[config.mk]
export PLATFORM = ihp-sg13g2
export DESIGN_NAME = matmul_sequencer
export DESIGN_NICKNAME = d
export VERILOG_FILES = /design/src/rtl/matmul_sequencer.sv
export SDC_FILE = /design/constraint.sdc
export NUM_CORES = 1
export LEC_CHECK = 0
export BUFFER_PORTS_ARGS = -buffer_cell sg13g2_buf_2
export CORE_MARGIN = 22
export CORE_UTILIZATION = 34
export CTS_BUF_LIST = sg13g2_buf_2
export DETAILED_ROUTE_END_ITERATION = 6
export PLACE_DENSITY = 0.67
export SLEW_MARGIN = 20
export SYNTH_ARGS = -nofsm -noshare
export SYNTH_HDL_FRONTEND = slang
export SYNTH_SLANG_ARGS = --single-unit
[constraint.sdc]
create_clock -name clk -period 1.2 [get_ports clk]
set_clock_uncertainty 0.15 [all_clocks]
set_input_delay 0.24 -clock clk [delete_from_list [all_inputs] [get_ports clk]]
set_output_delay 0.24 -clock clk [all_outputs]
set_load 0.01 [all_outputs]
[src/rtl/matmul_sequencer.sv]
// Job sequencer for the 3x3 MAC-array matrix multiplier: clear, operand feed, drain, result unload.
// Optional build macro MATMUL_SEQ_ACCUM_EN adds the accum input (skip CLEAR, accumulate onto MAC contents).
module matmul_sequencer #(
    parameter int unsigned W_BITS  = 4,
    parameter int unsigned K_STEPS = 3,
    parameter int unsigned MAC_LAT = 1
) (
    input  logic                  clk,
    input  logic                  rst,
    input  logic                  start,
`ifdef MATMUL_SEQ_ACCUM_EN
    input  logic                  accum,
`endif
    output logic                  busy,
    output logic                  done,
    input  logic [3*W_BITS-1:0]   in_w,
    input  logic [3*W_BITS-1:0]   in_x,
    input  logic                  in_valid,
    output logic                  in_ready,
    output logic [W_BITS-1:0]     data_w1,
    output logic [W_BITS-1:0]     data_w2,
    output logic [W_BITS-1:0]     data_w3,
    output logic [W_BITS-1:0]     data_x1,
    output logic [W_BITS-1:0]     data_x2,
    output logic [W_BITS-1:0]     data_x3,
    output logic [8:0]            load,
    output logic [8:0]            clear,
    output logic                  unload_res,
    output logic [3:0]            res_idx,
    output logic                  res_valid
);

    localparam int unsigned BW = $clog2(K_STEPS + 1);

    typedef enum logic [2:0] {
        S_IDLE,
        S_CLEAR,
        S_FEED,
        S_DRAIN,
        S_UNLOAD,
        S_DONE
    } state_t;

    state_t                   state_q, state_d;
    logic [BW-1:0]            beat_q, beat_d, beat_inc;
    logic [2:0]               drain_q, drain_d;
    logic [3:0]               idx_q, idx_d;
    logic [2:0][W_BITS-1:0]   dw_q, dw_d, dx_q, dx_d;
    logic [8:0]               load_q, load_d, clear_q, clear_d;
    logic                     in_ready_q, in_ready_d;
    logic                     busy_q, busy_d;
    logic                     done_q, done_d;
    logic                     unload_q, unload_d;
    logic                     accept;
    logic                     skip_clear;

`ifdef MATMUL_SEQ_ACCUM_EN
    assign skip_clear = accum;
`else
    assign skip_clear = 1'b0;
`endif

    // in_ready_q is high exactly while state_q is FEED, so it gates the handshake directly
    assign accept   = in_valid & in_ready_q;
    assign beat_inc = beat_q + 1'b1;

    always_comb begin
        state_d = state_q;
        beat_d  = beat_q;
        drain_d = drain_q;
        idx_d   = '0;
        dw_d    = dw_q;
        dx_d    = dx_q;
        load_d  = '0;
        case (state_q)
            S_IDLE: begin
                beat_d = '0;
                if (start) begin
                    state_d = skip_clear ? S_FEED : S_CLEAR;
                end
            end
            S_CLEAR: state_d = S_FEED;
            S_FEED: begin
                if (accept) begin
                    dw_d   = in_w;
                    dx_d   = in_x;
                    load_d = '1;
                    beat_d = beat_inc;
                    if (beat_inc == BW'(K_STEPS)) begin
                        state_d = S_DRAIN;
                        beat_d  = '0;
                        drain_d = '0;
                    end
                end
            end
            S_DRAIN: begin
                if (drain_q == 3'(MAC_LAT)) begin
                    state_d = S_UNLOAD;
                end else begin
                    drain_d = drain_q + 3'd1;
                end
            end
            S_UNLOAD: begin
                if (idx_q == 4'd8) begin
                    state_d = S_DONE;
                end else begin
                    idx_d = idx_q + 4'd1;
                end
            end
            S_DONE:  state_d = S_IDLE;
            default: state_d = S_IDLE;
        endcase

        // Outputs are registered images of the state being entered
        clear_d    = (state_d == S_CLEAR) ? '1 : '0;
        in_ready_d = (state_d == S_FEED);
        busy_d     = (state_d != S_IDLE) && (state_d != S_DONE);
        done_d     = (state_d == S_DONE);
        unload_d   = (state_d == S_UNLOAD);
    end

    always_ff @(posedge clk or posedge rst) begin
        if (rst) begin
            state_q    <= S_IDLE;
            beat_q     <= '0;
            drain_q    <= '0;
            idx_q      <= '0;
            dw_q       <= '0;
            dx_q       <= '0;
            load_q     <= '0;
            clear_q    <= '0;
            in_ready_q <= 1'b0;
            busy_q     <= 1'b0;
            done_q     <= 1'b0;
            unload_q   <= 1'b0;
        end else begin
            state_q    <= state_d;
            beat_q     <= beat_d;
            drain_q    <= drain_d;
            idx_q      <= idx_d;
            dw_q       <= dw_d;
            dx_q       <= dx_d;
            load_q     <= load_d;
            clear_q    <= clear_d;
            in_ready_q <= in_ready_d;
            busy_q     <= busy_d;
            done_q     <= done_d;
            unload_q   <= unload_d;
        end
    end

    assign busy       = busy_q;
    assign done       = done_q;
    assign in_ready   = in_ready_q;
    assign data_w1    = dw_q[0];
    assign data_w2    = dw_q[1];
    assign data_w3    = dw_q[2];
    assign data_x1    = dx_q[0];
    assign data_x2    = dx_q[1];
    assign data_x3    = dx_q[2];
    assign load       = load_q;
    assign clear      = clear_q;
    assign unload_res = unload_q;
    assign res_idx    = idx_q;
    assign res_valid  = unload_q;

endmodule

==> out/metrics.yaml, run 1 <==
placed_design:
  place_ws_ns: 0.0321
  place_congestion: 0.559
  hpwl_um: 5350
  io_buffers: 78
critical_path:
  crit_arrival_ns: 1.14
  crit_fanout: 8
  crit_path_start_kind: "flip-flop"
  critPathCaptureType: "flip-flop"
  cp_data_required_time_ns: 1.19
  cpMaxStageDelayCell: "dfrbpq_1"
  critPathBufInv: 2
  cp_slowest_stage_delay_ns: 0.23
  crit_type: "reg -> reg"
  crit_chain: "or2_2 > nor2_1 > buf_8 > buf_1 > mux2_1"
  crit_family: "simple AND/OR/NAND/NOR gates"
clock_tree:
  clock-root-buffer: "buf_2"
  clk_pin_slew_ns: 0.07
  cts_buffers: 9
  h-tree-depth: 3
  tritoncts: "built"
  clk_latency_ns: 0.25
  cts_buffer_depth: 2
  post-cts-setup-buffers: 0
  cts_sinks: 42
synth:
  syn_inst: 145
  synth_top_area_share_pct: 63.2
  yosysSeqAreaShare_pct: 63.2
  synth.area.top_cells: "dfrbpq_1, mux2_1, buf_1"
  synth.cell_area_um2: 3250
  syn_avg_cell_area_um2: 22.4
  ys_warn_count: 1
  synth_flop_cell: "dfrbpq_1"
  synth_area_leader_cell: "dfrbpq_1"
  synth_seq_cells: 42
  synth_nets: 173
  synth_cell_types: 25
final_layout:
  layout.nets: 273
  num_antenna_cells: 0
  regArea_um2: 2060
  num-fill-cells: 526
  syn_to_final_growth_pct: 32.0
  multiInputGateArea_um2: 967
  layout-drive-gt1-share_pct: 39.8
timing:
  drv_fanout: 0
  hold_viol: 0
  min_period_ns: 1.15
  fin_crit_sh_pct: 95.7
  rsz0062_at_grt: "no"
  worstMarginPinSlew_ns: 0.219
  fin_ws_ns: 0.0512
  final_max_slew_viol_count: 0
  setup_tns_ns: 0
  fmax_mhz: 870
  relSlewSlack_pct: 91.3
  setup_viol: 0
power_and_ir_drop:
  seq_power_share_pct: 59.1
  p_comb_share_pct: 31.2
  p_clk_share_pct: 9.7
  ir_drop_mv: 5.18
  intPower_mw: 3.69
  switching_power_mw: 1.17
  powerDensity_nw_per_um2: 1130
  p_leak_nw: 339
  swShare_pct: 24.0
global_route:
  grt_max_degree: 9
  overflow: 0
  grt_pass1_wl_um: 9530
  antenna_found_initial: 0
  grt.total_usage_pct: 4.53
  grt_pass1_vias: 1338
route:
  ant_nets: 0
  drt_wl_total_um: 6870
  dr.first_iter.drc_count: 60
  drtPass1Iterations: 4
  drc_errors: 0
  avgRoutedWirePerCell_um: 27.6
  drt-vias-per-instance: 5.39
  dr_total_vias: 1343
die:
  dieArea_um2: 20100
  ios: 79
  core_area_um2: 9210
  fp-row-count: 25
  taps: 0
  die_y_um: 142
  die_w_um: 142
  start_util_pct: 35.3
hold_path:
  hp-class: "in -> reg"
outcome:
  outcome: "finished, final reports clean"
flow_run:
  maxCapViolCount: 0
## power groups by stage
stage	combinational, mW	clock (mW)	sequential [mW]
floorplan	0.778	0	2.97
global placement	1.48	0	2.90
detailed placement	1.50	0	2.90
CTS	1.52	0.498	2.87
global route	1.64	0.543	2.91
finish	1.51	0.471	2.87
## path summary, 6_finish.rpt
path,startpoint,endpoint,slack [ns],cells past startpoint
min reg2reg,drain_q[2],drain_q[2],0.17,1
min,in_w[10],data_w3[2],0.02,2
max in group asynchronous,rst,data_x3[0],0.51,3
max reg2reg,state_q[0],data_w2[2],0.05,5
min in group asynchronous,rst,data_w2[1],0.10,2
max,state_q[0],data_w2[2],0.05,5
## through the flow
step	hold slack [ns]	instances	instance area [um2]	utilization, %	power (mW)
global placement	0.149	220	3950	42.9	4.37
global route	0.00126	249	4290	46.6	5.09
CTS	0.00178	235	4060	44.1	4.89
finish	0.0233	249	4290	46.6	4.85
floorplan	0.141	145	3260	-	3.75
detailed placement	0.155	220	3950	42.9	4.40
## cells by family (layout without fill, tap and decap cells)
kind of cell           count (synthesis)  after routing  synth area share [%]
flip-flops                            42             42                  63.2
multiplexers                          24             24                  13.4
AO/OA/AOI/OAI                         15             15                  4.91
buffers and inverters                 27            131                  7.14
AND/OR/NAND/NOR                       35             35                  10.4
XOR/XNOR                               2              2                 0.892
## timing repair
action,4_1_cts,5_1_grt
resized for setup,0,2
hold buffers,0,14
endpoints found under the setup margin,0,2
hold endpoints to repair,0,14
## worst reg2reg max path, stage by stage, from the launching register on
cell	delay, ns
dfrbpq_1	0.23
or2_2	0.16
nor2_1	0.10
buf_8	0.11
buf_1	0.11
mux2_1	0.17
## per-layer routing
| layer | up-vias | wire [um] | global-route usage, % |
|---|---|---|---|
| Metal5 | - | 0 | 0 |
| Metal4 | 0 | 106 | 0.165 |
| Metal3 | 14 | 3000 | 7.13 |
| Metal2 | 609 | 3770 | 11.4 |
| Metal1 | 720 | - | - |
## cell usage after synthesis (2+ instances only)
master,number
buf_8,3
nor4_1,2
nor2_1,8
a21o_1,6
nand3_1,2
and3_1,2
nor3_1,2
dfrbpq_1,42
nand3b_1,2
nor2b_1,4
nand2_1,5
nand4_1,2
o21ai_1,2
and4_1,2
mux2_1,24
a21oi_1,6
inv_1,7
buf_1,17
## registers in the layout, summed over array words and instances (netlist names)
| register | flops |
|---|---|
| data_x2 | 4 |
| data_w1 | 4 |
| data_w3 | 4 |
| beat_q | 2 |
| load | 1 |
| clear | 1 |
| busy | 1 |
| done | 1 |
| drain_q | 3 |
| in_ready | 1 |
| data_x1 | 4 |
| res_idx | 4 |
| state_q | 3 |
| res_valid | 1 |
| data_x3 | 4 |
| data_w2 | 4 |
## final cells by class
class,instances,area share [%]
Clock buffer,9,1.90
Clock inverter,6,0.760
Inverter,7,0.929
Multi-Input combinational cell,76,22.5
Sequential cell,42,48.0
Timing Repair Buffer,109,25.9
## layout by cell type (no fill, tap or decap), drive strengths merged
cell	synthesis	final
dfrbpq	42	42
xor2	1	1
nand4	2	2
xnor2	1	1
nor2b	5	5
nor3	2	2
and2	1	1
and3	2	2
dlygate4sd3	0	14
nor2	8	8
a21oi	6	6
nand2	5	5
or4	1	1
nand3b	2	2
o21ai	2	2
mux2	24	24
or2	1	1
a22oi	1	1
nor4	2	2
buf	20	104
nand3	2	2
inv	7	13
and4	2	2
a21o	6	6
Note: power is estimated with default switching activity, not from simulation.
==> run 2, diff against run 1 <==
--- a/config.mk
+++ b/config.mk
@@ -7,10 +7,10 @@
 export LEC_CHECK = 0
 export BUFFER_PORTS_ARGS = -buffer_cell sg13g2_buf_2
 export CORE_MARGIN = 22
-export CORE_UTILIZATION = 34
+export CORE_UTILIZATION = 24
 export CTS_BUF_LIST = sg13g2_buf_2
 export DETAILED_ROUTE_END_ITERATION = 6
-export PLACE_DENSITY = 0.67
+export PLACE_DENSITY = 0.52
 export SLEW_MARGIN = 20
 export SYNTH_ARGS = -nofsm -noshare
 export SYNTH_HDL_FRONTEND = slang
==> out/metrics.yaml, run 2 (synthesis gave the netlist of run 1 again) <==
die:
  taps: 0
  die_w_um: 160
  start_util_pct: 24.7
  ios: 79
  fp-row-count: 30
  core_area_um2: 13200
  die_y_um: 160
  dieArea_um2: 25700
critical_path:
  crit_family: "simple AND/OR/NAND/NOR gates"
  cp_slowest_stage_delay_ns: 0.22
  cp_data_required_time_ns: 1.20
  crit_fanout: 8
  crit_type: "reg -> reg"
  crit_arrival_ns: 1.14
  critPathCaptureType: "flip-flop"
  cpMaxStageDelayCell: "dfrbpq_1"
  crit_chain: "or2_2 > nor2_2 > buf_4 > buf_8 > mux2_1"
  critPathBufInv: 2
  crit_path_start_kind: "flip-flop"
  reg2reg_setup_slack_ns: 0.07
clock_tree:
  clock-root-buffer: "buf_2"
  h-tree-depth: 3
  post-cts-setup-buffers: 0
  clk_pin_slew_ns: 0.08
  tritoncts: "built"
  cts_buffer_depth: 2
  cts_buffers: 9
  clk_latency_ns: 0.27
  cts_sinks: 42
global_route:
  metal2_usage_pct: 8.51
  grt_busiest_layer: "Metal2"
  grt_max_degree: 9
  grt_pass1_wl_um: 10000
  grt_use_metal3_pct: 6.40
  grt_pass1_vias: 1421
  antenna_found_initial: 0
  grt.total_usage_pct: 3.67
  overflow: 0
  grt_use_metal4_pct: 0
power_and_ir_drop:
  p_comb_share_pct: 31.7
  power_mw: 4.88
  intPower_mw: 3.71
  powerDensity_nw_per_um2: 1080
  switching_power_mw: 1.17
  ir_drop_mv: 6.59
  p_leak_nw: 574
  swShare_pct: 24.0
  seq_power_share_pct: 58.3
  p_clk_share_pct: 10.0
final_layout:
  layout.nets: 285
  layout_commonest_cell: "buf_2"
  layout-drive-gt1-share_pct: 37.5
  finalCoreUtilization_pct: 34.2
  syn_to_final_growth_pct: 38.5
  num-fill-cells: 848
  regArea_um2: 2060
  multiInputGateArea_um2: 967
  num_antenna_cells: 0
  final_area_um2: 4510
  final_cell_mix: "buf_2, dfrbpq_1, dlygate4sd3_1, mux2_1"
timing:
  drv_fanout: 0
  final_max_slew_viol_count: 0
  setup_viol: 0
  worstMarginPinSlew_ns: 0.221
  fin_crit_sh_pct: 94.5
  hold_slack_ns: 0.112
  setup_tns_ns: 0
  fmax_mhz: 882
  rsz0062_at_grt: "no"
  relSlewSlack_pct: 91.2
  min_period_ns: 1.13
  hold_viol: 0
flow_run:
  maxCapViolCount: 0
route:
  avgRoutedWirePerCell_um: 27.2
  dr.first_iter.drc_count: 27
  drt_wl_total_um: 7100
  drtPass1Iterations: 4
  dr_total_vias: 1358
  drc_errors: 0
  drt-vias-per-instance: 5.20
  ant_nets: 0
hold_path:
  hp-class: "in -> async"
placed_design:
  io_buffers: 78
  place_area_um2: 3960
  hpwl_um: 5320
  place_congestion: 0.529
outcome:
  outcome: "finished, final reports clean"
run 2: metrics by stage:
step,setup slack (ns),cells
floorplan,0.139,145
global placement,0.0117,221
detailed placement,0.0149,221
CTS,0.0239,242
global route,0.00455,261
finish,0.0662,261
run 2: worst reg2reg max path, stage delays in order (launching register included):
cell and delay [ns]:
dfrbpq_1 0.22, or2_2 0.16, nor2_2 0.09, buf_4 0.14
buf_8 0.09, mux2_1 0.16
run 2: final cells by class:
class,instances,area share (%)
sequential,42,45.7
inverter,7,0.886
clock inverter,6,0.725
timing repair buffer,121,29.4
multi-input combinational,76,21.5
clock buffer,9,1.81
run 2: metal layers:
metal | up-vias | share of wire [%] | wire, um
Metal5 | - | 0 | 0
Metal1 | 741 | - | -
Metal4 | 0 | 0.028 | 2
Metal2 | 615 | 54 | 3800
Metal3 | 2 | 46 | 3290
run 2: repair_timing:
action / CTS / global route
hold buffers: 6 / 19
gates resized for setup: 0 / 3
endpoints found under the hold margin: 6 / 19
endpoints found under the setup margin: 0 / 11
run 2: power groups by stage:
stage,clock network [mW],logic (mW),registers (mW)
finish,0.486,1.55,2.85
global route,0.570,1.69,2.89
CTS,0.522,1.53,2.85
detailed placement,0,1.50,2.89
global placement,0,1.49,2.89
floorplan,0,0.778,2.97
run 2: path summary, 6_finish.rpt:
kind | startpoint | to | depth (start not counted)
setup / recovery | state_q[0] | data_w2[0] | 5
max in group asynchronous | rst | state_q[1] | 3
hold / removal | rst | beat_q[1] | 2
min in group clk | in_valid | load[7] | 4
hold reg to reg | drain_q[2] | drain_q[2] | 1
setup reg to reg | state_q[0] | data_w2[0] | 5
